[src/rtl/disp_capture.sv]
// Captures one rectangular window of a raster display stream and emits it as a valid/ready
// pixel stream through a small show-ahead FIFO, one frame per arm request.
module disp_capture #(
    parameter int BPC        = 5,
    parameter int CORDW      = 16,
    parameter int CAP_X0     = 0,
    parameter int CAP_Y0     = 0,
    parameter int CAP_W      = 672,
    parameter int CAP_H      = 384,
    parameter int FIFO_DEPTH = 16
) (
    input  logic                    clk_sys,
    input  logic                    rst_sys_n,
    input  logic signed [CORDW-1:0] disp_x,
    input  logic signed [CORDW-1:0] disp_y,
    input  logic                    disp_de,
    input  logic                    disp_frame,
    input  logic [BPC-1:0]          disp_r,
    input  logic [BPC-1:0]          disp_g,
    input  logic [BPC-1:0]          disp_b,
    input  logic                    arm,
    output logic [3*BPC-1:0]        cap_data,
    output logic                    cap_valid,
    input  logic                    cap_ready,
    output logic                    cap_last,
    output logic                    busy,
    output logic                    done,
    output logic                    overflow
);

    // state   | meaning
    // IDLE    | waiting for arm
    // ARMED   | waiting for the next frame-start strobe
    // CAPTURE | sampling in-window pixels into the pipeline/FIFO
    // DRAIN   | window finished, emptying pipeline and FIFO
    localparam logic [1:0] S_IDLE    = 2'd0;
    localparam logic [1:0] S_ARMED   = 2'd1;
    localparam logic [1:0] S_CAPTURE = 2'd2;
    localparam logic [1:0] S_DRAIN   = 2'd3;

    localparam int AW = $clog2(FIFO_DEPTH);
    localparam int DW = 3*BPC + 1;
    localparam logic [AW:0] FULL_CNT = (AW+1)'(FIFO_DEPTH);

    // One extra bit keeps CAP_X0+CAP_W from wrapping at the top of the coordinate range.
    localparam logic signed [CORDW:0] X_LO   = (CORDW+1)'(CAP_X0);
    localparam logic signed [CORDW:0] X_HI   = (CORDW+1)'(CAP_X0 + CAP_W);
    localparam logic signed [CORDW:0] X_LAST = (CORDW+1)'(CAP_X0 + CAP_W - 1);
    localparam logic signed [CORDW:0] Y_LO   = (CORDW+1)'(CAP_Y0);
    localparam logic signed [CORDW:0] Y_HI   = (CORDW+1)'(CAP_Y0 + CAP_H);
    localparam logic signed [CORDW:0] Y_LAST = (CORDW+1)'(CAP_Y0 + CAP_H - 1);

    logic [1:0] state, state_nxt;

    logic signed [CORDW:0] pos_x, pos_y;
    logic in_win, at_last, sample;

    logic           pipe_valid;
    logic [DW-1:0]  pipe_word;

    logic [DW-1:0]  mem [FIFO_DEPTH];
    logic [AW-1:0]  wr_ptr, rd_ptr;
    logic [AW:0]    count;
    logic [DW-1:0]  rd_word;
    logic           full, pop, push_ok, drained;

    assign pos_x = {disp_x[CORDW-1], disp_x};
    assign pos_y = {disp_y[CORDW-1], disp_y};

    assign in_win  = disp_de && (pos_x >= X_LO) && (pos_x < X_HI)
                             && (pos_y >= Y_LO) && (pos_y < Y_HI);
    assign at_last = (pos_x == X_LAST) && (pos_y == Y_LAST);
    assign sample  = (state == S_CAPTURE) && in_win;

    assign full    = (count == FULL_CNT);
    assign pop     = cap_valid && cap_ready;
    assign push_ok = pipe_valid && (!full || pop);
    assign drained = (count == '0) && !pipe_valid;

    always_comb begin
        state_nxt = state;
        case (state)
            S_IDLE:    if (arm) state_nxt = S_ARMED;
            S_ARMED:   if (disp_frame) state_nxt = S_CAPTURE;
            S_CAPTURE: if (sample && at_last) state_nxt = S_DRAIN;
            S_DRAIN:   if (drained) state_nxt = S_IDLE;
            default:   state_nxt = S_IDLE;
        endcase
    end

    always_ff @(posedge clk_sys) begin
        if (!rst_sys_n) begin
            state    <= S_IDLE;
            overflow <= 1'b0;
        end else begin
            state <= state_nxt;
            if (state == S_IDLE && arm) begin
                overflow <= 1'b0;
            end else if (pipe_valid && full && !pop) begin
                overflow <= 1'b1;
            end
        end
    end

    always_ff @(posedge clk_sys) begin
        if (!rst_sys_n) begin
            pipe_valid <= 1'b0;
            pipe_word  <= '0;
        end else begin
            pipe_valid <= sample;
            if (sample) begin
                pipe_word <= {disp_r, disp_g, disp_b, at_last};
            end
        end
    end

    always_ff @(posedge clk_sys) begin
        if (!rst_sys_n) begin
            wr_ptr <= '0;
            rd_ptr <= '0;
            count  <= '0;
        end else begin
            if (push_ok) wr_ptr <= wr_ptr + AW'(1);
            if (pop)     rd_ptr <= rd_ptr + AW'(1);
            case ({push_ok, pop})
                2'b10:   count <= count + (AW+1)'(1);
                2'b01:   count <= count - (AW+1)'(1);
                default: count <= count;
            endcase
        end
    end

    // Storage has no reset; the read side is masked until an entry is valid.
    always_ff @(posedge clk_sys) begin
        if (push_ok) begin
            mem[wr_ptr] <= pipe_word;
        end
    end

    assign rd_word   = mem[rd_ptr];
    assign cap_valid = (count != '0);
    assign cap_data  = cap_valid ? rd_word[DW-1:1] : '0;
    assign cap_last  = cap_valid && rd_word[0];

    assign busy = (state != S_IDLE);
    assign done = (state == S_DRAIN) && drained;

endmodule

[config.mk]
export PLATFORM = ihp-sg13g2
export DESIGN_NAME = disp_capture
export DESIGN_NICKNAME = d
export VERILOG_FILES = /design/src/rtl/disp_capture.sv
export SDC_FILE = /design/constraint.sdc
export NUM_CORES = 1
export LEC_CHECK = 0
export ABC_AREA = 1
export BUFFER_PORTS_ARGS = -buffer_cell sg13g2_buf_4
export CAP_MARGIN = 20
export CORE_UTILIZATION = 41
export CTS_CLUSTER_SIZE = 5
export DETAILED_ROUTE_END_ITERATION = 8
export SETUP_SLACK_MARGIN = 0.3
export SLEW_MARGIN = 20
export SYNTH_ARGS = -nofsm -noshare
export SYNTH_HDL_FRONTEND = slang
export SYNTH_SLANG_ARGS = --single-unit
[constraint.sdc]
create_clock -name clk_sys -period 1.32 [get_ports clk_sys]
set_clock_uncertainty 0.15 [all_clocks]
set_input_delay 0.132 -clock clk_sys [delete_from_list [all_inputs] [get_ports clk_sys]]
set_output_delay 0.132 -clock clk_sys [all_outputs]
set_load 0.01 [all_outputs]
==> results.cfg, run 1 <==
[outcome]
status = finished, violations left
violations = hold timing, fanout limit, setup timing

[worst_hold_path]
min_from = disp_y[13]
hp-class = primary input to register

[setup_path]
r2r_start = count[1]
cpPeakStageDelay_ns = 0.18
critical_path_required_ns = 1.04
path_cells = buf_8 > buf_8 > buf_16 > buf_8 > a21o_1 > a21oi_2 > o21ai_1 > nand3_1 > a21oi_2 > buf_8
crit_top_cell = buf_8
critPathKind = register to primary output
worstSetupEndpointType = primary output
cp.arrival_ns = 1.66
slowest_stage = dfrbpq_1
critical_path.max_fanout = 6
worst_setup_path_start_kind = register

[placement]
dpl.hpwl_mm = 42.2
io_buffers = 72
place.gp.congestion = 0.491
place_area_mm2 = 0.0313
post-place-ws_ns = -0.286

[clock_tree]
clockBufferDepth = 3
clkSlewWorstSetupHoldPaths_ns = 0.02
clock_latency_ns = 0.39
ctsHoldBuffers = 26
cts_root_buffer = buf_8
htreeDepth = 4
cts_tree = done
cts_inserted_buffers = 76
cts.sinks = 293

[floorplanning]
start_util = 0.416
core-area_mm2 = 0.0611
io_pins = 73
die_y_um = 284
dieArea_mm2 = 0.0807
rows = 65
die_w_um = 284
taps = 0

[flow_run]
cap_violations = 0

[power_and_ir_drop]
power_mw = 29.0
switchingPower_mw = 5.78
pwr-share-clk = 0.424
seq_power_share = 0.420
power_per_cell_area_mw_per_mm2 = 723
leakage_nw = 1720
p_int_mw = 23.2
pwr-share-comb = 0.155
irDropWorstVdd_v = 0.0105
switching_share = 0.199

[synthesis]
ys_warn_count = 1
synth-seq-cells = 293
avgSynthCellArea_um2 = 15.9
ys.flop_type = dfrbpq_1
syn_area_mm2 = 0.0254
synthDistinctLibCells = 26
synth-seq-area-share = 0.565
synth_cells = 1602

[detailed_routing]
drt_iter0_markers = 787
vias = 13200
firstDrtPassIters = 5
drc = 0
wl_per_cell_um = 26.6
drtAntennaViolNets = 0
vias_per_cell = 5.67
wl_mm = 62.0

[sta]
finalSetupTns_ns = -56.69
rsz0062_at_grt = yes
fanout_violations = 1
hold_violations = 3
tightest_slew_ns = 0.295
finalCritPeriodShare = 1.47
fmax_mhz = 514
setup_ws_ns = -0.624
slew_violations = 0
period_minus_slack_ns = 1.94
maxSlewHeadroom = 0.882
setup_viol = 303
worst_hold_slack_ns = -0.0910

[layout]
diodes = 0
finalNetCount = 2377
synthToLayoutAreaGrowth_pct = 57.8
final_cell_area_mm2 = 0.0401
drive_gt1_frac = 0.278
final_core_util = 0.657

[grt]
grt_max_degree = 17
antenna_found_initial = 0
gr-usage-all-layers = 0.0963
grt_pass1_wl_mm = 91.0
grt_pass1_vias = 13100
grt_overflow = 0
==> placed cells by master, fill, tap and decap left out, types with 6 or more instances in the layout <==
cell type,synthesis,final
a21o_1,49,49
a21oi_1,172,138
a21oi_2,1,35
and2_1,8,8
buf_1,64,143
buf_16,0,154
buf_2,59,53
buf_4,7,77
buf_8,0,114
dfrbpq_1,293,287
dfrbpq_2,0,6
dlygate4sd3_1,0,26
inv_1,141,132
inv_2,1,6
nand2_1,274,123
nand2_2,17,168
nand3_1,46,46
nor2_1,18,9
nor2_2,5,14
nor3_2,4,13
o21ai_1,403,403
tiehi,1,293
==> state kept, by name, summed over array words and instances, names as in the netlist, named ones only <==
signal,flops
overflow,1
pipe_word,16
count,5
mem,256
wr_ptr,4
pipe_valid,1
rd_ptr,4
state,2
==> final cells by class <==
class,count,area (um2)
Fill cell,2757,21000
Sequential cell,293,14400
Multi-Input combinational cell,1036,10000
Timing Repair Buffer,482,9050
Clock buffer,85,3680
Tie cell,293,2130
Inverter,142,847
Clock inverter,1,7.26
==> synthesized netlist by cell type, types with 3 or more instances <==
cell type	n	area [um2]
a21o_1	49	622
xnor2_1	3	43.5
a221oi_1	5	72.6
o21ai_1	403	3660
nor3_2	4	65.3
nand4_1	5	54.4
a21oi_1	172	1560
buf_4	7	102
nor2b_1	5	45.4
nand2_1	274	1990
buf_2	59	535
nor2_1	18	131
and2_1	8	72.6
nand2b_1	4	36.3
nor4_1	5	54.4
nor2_2	5	54.4
nand3_1	46	417
dfrbpq_1	293	14400
nor3_1	11	99.8
nand2_2	17	185
inv_1	141	767
buf_1	64	464
==> routing by layer <==
layer   global-route usage  vias up  wire length [um]
Metal5            0.000427        -                78
Metal4             0.00378        6              2860
Metal3               0.152      396             25800
Metal2               0.238     6024             33200
Metal1                   -     6802                 -
==> worst max-delay path: cells and delay by family, from the launching register on <==
| kind | cells | cell delay [ns] |
|---|---|---|
| compound gates | 4 | 0.47 |
| buf+inv | 5 | 0.45 |
| flops | 1 | 0.18 |
| simple gates | 1 | 0.17 |
==> cell families after synthesis <==
kind of cell | after synthesis | share of synthesized area
AO/OA/AOI/OAI | 630 | 0.233
AND/OR/NAND/NOR | 403 | 0.127
flip-flops | 293 | 0.565
buffers and inverters | 272 | 0.0738
XOR/XNOR | 3 | 0.00171
other | 1 | 0.000285
==> final timing paths <==
path	endpoint	slack (ns)	depth (start not counted)
worst max register to register	count[3]	-0.52	18
worst max-delay path	cap_data[12]	-0.62	10
worst min-delay path	pipe_valid	-0.09	6
worst min register to register	register	0.13	1
==> power groups by stage <==
stage,Sequential (mW),Clock (mW),Combinational [mW]
final,12.2,12.3,4.51
after global routing,12.2,12.8,4.87
after CTS,12.2,12.3,3.91
after detailed placement,12.3,0,3.32
after global placement,12.3,0,3.25
after floorplan,12.3,0,2.00
==> what timing repair did <==
item	in CTS	in global routing
pin swaps	58	74
setup endpoints to repair	311	312
setup buffers	76	28
gates resized for setup	237	211
endpoints found under the hold margin	30	3
==> stage by stage <==
stage,instances,hold slack [ns]
2_1_floorplan,1894,0.107
4_1_cts,2304,-0.147
6_report,2332,-0.0910
5_1_grt,2332,-0.123
3_5_place_dp,2116,0.127
3_3_place_gp,2116,0.120
Power figures use the tool's default switching activity.
==> run 2: changes to the inputs <==
--- a/config.mk
+++ b/config.mk
@@ -8,6 +8,7 @@
 export ABC_AREA = 1
 export BUFFER_PORTS_ARGS = -buffer_cell sg13g2_buf_4
 export CAP_MARGIN = 20
+export CORE_ASPECT_RATIO = 1.25
 export CORE_UTILIZATION = 41
 export CTS_CLUSTER_SIZE = 5
 export DETAILED_ROUTE_END_ITERATION = 8
==> results.cfg, run 2 (synthesis results as in run 1) <==
[sta]
slew_violations = 0
maxSlewHeadroom = 0.894
fmax_mhz = 519
hold_violations = 3
period_minus_slack_ns = 1.93
finalCritPeriodShare = 1.46
fanout_violations = 1
worst_hold_slack_ns = -0.0912
setup_ws_ns = -0.605
tightest_slew_ns = 0.265
rsz0062_at_grt = yes
setup_viol = 304

[setup_path]
r2r_cells = 16
worst_setup_path_start_kind = register
cpPeakStageDelay_ns = 0.21
critPathKind = register to primary output
path_cells = buf_16 > inv_16 > buf_16 > buf_8 > o21ai_1 > a21oi_2 > o21ai_1 > nand3_1 > a21oi_2 > buf_8
r2r_start = count[0]
cp.arrival_ns = 1.64
critical_path_required_ns = 1.04
reg2reg_slack_ns = -0.37
critical_path.max_fanout = 7
worstSetupEndpointType = primary output
slowest_stage = dfrbpq_2

[layout]
largest_register_ffs = 256
num-fill-cells = 2684
drive_gt1_frac = 0.270
diodes = 0
layout_common_cells = o21ai_1, tiehi, dfrbpq_1, buf_16, buf_1
finalNetCount = 2388
regMostFlops = mem
instances_no_fill = 2348
synthToLayoutAreaGrowth_pct = 59.1
final_common_cell = o21ai_1
largest_registers = mem x256, pipe_word x16, count x5
final_cell_area_mm2 = 0.0404

[floorplanning]
dieArea_mm2 = 0.0808
die_w_um = 258
die_y_um = 313
core-area_mm2 = 0.0613
taps = 0
start_util = 0.415
rows = 73
io_pins = 73

[detailed_routing]
vias_per_cell = 5.72
wl_per_cell_um = 26.6
firstDrtPassIters = 4
wl_mm = 62.4
drc = 0
vias = 13400
drtAntennaViolNets = 0
drt_iter0_markers = 812

[placement]
place_area_mm2 = 0.0316
place.gp.congestion = 0.568
dpl.hpwl_mm = 42.1
io_buffers = 72
dpl.cell_count = 2144

[clock_tree]
cts.sinks = 293
clkSlewWorstSetupHoldPaths_ns = 0.02
cts_tree = done
htreeDepth = 4
ctsHoldBuffers = 23
cts_root_buffer = buf_8
clock_latency_ns = 0.40
cts_inserted_buffers = 76
clockBufferDepth = 3

[worst_hold_path]
min_from = disp_x[7]
hp-class = primary input to register
whs_path_depth = 5

[outcome]
violations = hold timing, fanout limit, setup timing
status = finished, violations left

[power_and_ir_drop]
irDropWorstVdd_v = 0.0206
power_per_cell_area_mw_per_mm2 = 714
power_mw = 28.9
leakage_nw = 1730

[grt]
antenna_found_initial = 0
grt_max_degree = 17
grt_pass1_vias = 13000
gr-usage-all-layers = 0.0969
grt_overflow = 0
grt_pass1_wl_mm = 91.3

[flow_run]
cap_violations = 0
-- run 2: cell types whose count changed in the layout (fill, tap and decap cells not counted), sizes merged --
| cell | before | now |
|---|---|---|
| buf | 541 | 560 |
| dlygate4sd3 | 26 | 23 |
-- run 2: worst paths after layout --
kind,endpoint
min reg2reg,mem[15][12]
max reg2reg,state[1]
max,cap_data[14]
min,pipe_word[0]
-- run 2: final cells by class --
cell class                 instances  area [um2]  share of cell area
clock buffer                      90        3720              0.0919
clock inverter                     1        7.26            0.000179
inverter                         142         842              0.0208
multi-input combinational       1036        9930               0.246
sequential                       293       14400               0.355
tie                              293        2130              0.0526
timing repair buffer             493        9450               0.234
-- run 2: per-layer routing --
metal   global-route usage  vias to the layer above  routed length, um
Metal1                   -                     6826                  -
Metal2               0.246                     6220              34500
Metal3               0.147                      386              25300
Metal4             0.00433                        0               2580
Metal5                   0                        -                  0
-- run 2: worst max-delay path, delay by kind of cell (launching register included) --
kind / cells / cell delay, ns
AO/OA/AOI/OAI: 4 / 0.50
buffers and inverters: 5 / 0.39
AND/OR/NAND/NOR: 1 / 0.16
flip-flops: 1 / 0.21
-- run 2: what timing repair did --
action | in CTS | in global routing
setup buffers | 67 | 23
gates resized for setup | 256 | 196
hold endpoints to repair | 27 | 3
setup endpoints to repair | 311 | 312
pin swaps | 71 | 66
-- run 2: report_power, final --
part,switching [mW],internal (mW),total (mW)
Clock,3.45,8.91,12.4
Sequential,0.0451,12.1,12.2
Combinational,2.19,2.13,4.32
Total,5.69,23.2,28.9
-- run 2: stage by stage --
stage | TNS, ns | utilization | worst slack [ns]
floorplan | 0 | - | 0.0928
global placement | -7.61 | 0.516 | -0.172
detailed placement | -11.56 | 0.516 | -0.312
CTS | -40.07 | 0.630 | -0.570
global route | -87.91 | 0.659 | -0.688
finish | -59.62 | 0.659 | -0.605
==> run 3: changes to the inputs <==
--- a/config.mk
+++ b/config.mk
@@ -9,6 +9,7 @@
 export BUFFER_PORTS_ARGS = -buffer_cell sg13g2_buf_4
 export CAP_MARGIN = 20
 export CORE_ASPECT_RATIO = 1.25
+export CORE_MARGIN = 24
 export CORE_UTILIZATION = 41
 export CTS_CLUSTER_SIZE = 5
 export DETAILED_ROUTE_END_ITERATION = 8
==> results.cfg, run 3 (synthesis results as in run 1) <==
[outcome]
status = finished, violations left
violations = hold timing, fanout limit, setup timing

[worst_hold_path]
hp-class = primary input to register
whs_path_depth = 6

[detailed_routing]
vias_per_cell = 5.77
drt_iter0_markers = 854
drc = 0
drtAntennaViolNets = 0
vias = 13500
dr_wl_metal3_mm = 25.0
firstDrtPassIters = 5
wl_metal4_mm = 2.87
wl_per_cell_um = 26.7
wl_metal2_mm = 34.4
wl_mm = 62.3

[clock_tree]
ctsHoldBuffers = 25
clock_latency_ns = 0.39
cts_tree = done
clockBufferDepth = 3
cts_inserted_buffers = 76
clkSlewWorstSetupHoldPaths_ns = 0.02
cts_root_buffer = buf_8
htreeDepth = 4
cts.sinks = 293

[sta]
setup_ws_ns = -0.584
fanout_violations = 1
maxSlewHeadroom = 0.877
slew_violations = 0
worst_hold_slack_ns = -0.0708
rsz0062_at_grt = yes
period_minus_slack_ns = 1.90
fmax_mhz = 525
hold_violations = 5
tightest_slew_ns = 0.308
setup_viol = 293
finalCritPeriodShare = 1.44

[grt]
grt_pass1_vias = 13100
grt_max_degree = 17
gr-max-usage-layer = Metal2
grt_overflow = 0
use_metal2 = 0.235
grtUsagemetal4 = 0.00160
grtUsagemetal3 = 0.132
grt_pass1_wl_mm = 92.5
gr-usage-all-layers = 0.0896
antenna_found_initial = 0

[floorplanning]
core-area_mm2 = 0.0615
die_w_um = 271
start_util = 0.414
rows = 73
dieArea_mm2 = 0.0884
taps = 0
io_pins = 73
die_y_um = 326

[placement]
place.gp.congestion = 0.569
dpl.hpwl_mm = 43.2
io_buffers = 72
dpl.cell_count = 2131

[setup_path]
r2r_cells = 15
worst_setup_path_start_kind = register
worstSetupEndpointType = primary output
critPathKind = register to primary output
critical_path_required_ns = 1.04
slowest_stage = dfrbpq_2
path_cells = buf_2 > buf_8 > buf_16 > buf_2 > a21o_1 > a21oi_1 > o21ai_1 > nand3_1 > a21oi_2 > buf_8
cp.arrival_ns = 1.62
critical_path.max_fanout = 8
cpPeakStageDelay_ns = 0.21

[layout]
largest_registers = mem x256, pipe_word x16, count x5
regMostFlops = mem
finalNetCount = 2375
largest_register_ffs = 256
layout_common_cells = o21ai_1, tiehi, dfrbpq_1, nand2_1, buf_8
final_common_cell = o21ai_1
drive_gt1_frac = 0.267
instances_no_fill = 2332
diodes = 0
synthToLayoutAreaGrowth_pct = 57.3

[power_and_ir_drop]
power_per_cell_area_mw_per_mm2 = 717
irDropWorstVdd_v = 0.0135
leakage_nw = 1750

[flow_run]
cap_violations = 0
## run 3: cell types whose count changed in the layout (fill, tap and decap cells not counted), sizes merged
cell         delta
dlygate4sd3     +2
buf            -18
## run 3: per-stage QoR
| stage | instance area [um2] | setup WS (ns) | power (mW) | setup TNS (ns) | utilization |
|---|---|---|---|---|---|
| after floorplan | 28500 | 0.0928 | 14.3 | 0 | - |
| after global placement | 31600 | -0.221 | 15.6 | -3.64 | 0.514 |
| after detailed placement | 31600 | -0.260 | 15.7 | -6.51 | 0.515 |
| after CTS | 38600 | -0.593 | 28.3 | -24.81 | 0.628 |
| after global routing | 40000 | -0.714 | 29.4 | -59.46 | 0.651 |
| final | 40000 | -0.584 | 28.7 | -27.37 | 0.651 |
## run 3: area by class of cell
| type | count | area (um2) |
|---|---|---|
| fillers | 2805 | 21500 |
| flip-flops and latches | 293 | 14400 |
| multi-input cells | 1036 | 9890 |
| repair buffers | 480 | 9040 |
| clock buffers | 87 | 3700 |
| tie cells | 293 | 2130 |
| inverters | 142 | 847 |
| clock inverters | 1 | 7.26 |
## run 3: final timing paths
kind            startpoint            to  slack (ns)
max               register  cap_data[13]       -0.58
min             disp_y[13]  pipe_word[0]       -0.07
max reg2reg       count[3]      state[1]       -0.27
min reg2reg  pipe_word[15]   mem[15][15]        0.13
## run 3: power by group
group | total, mW | internal, mW | switching, mW
registers | 12.2 | 12.1 | 0.0417
clock network | 12.3 | 8.88 | 3.45
logic | 4.15 | 2.05 | 2.10
## run 3: critical path: cells and delay by family (launching register included)
kind	cells	cell delay (ns)
AO/OA/AOI/OAI	4	0.40
buffers and inverters	5	0.48
flip-flops	1	0.21
AND/OR/NAND/NOR	1	0.14
## run 3: what timing repair did
action	in CTS	in global routing
setup endpoints to repair	309	313
pin swaps	59	61
resized for setup	269	151
setup buffers	63	25
hold endpoints to repair	37	6
## run 3: per-layer routing
metal,share of wire,vias up
Metal5,0,-
Metal4,0.046,0
Metal3,0.40,433
Metal2,0.55,6216
Metal1,-,6802
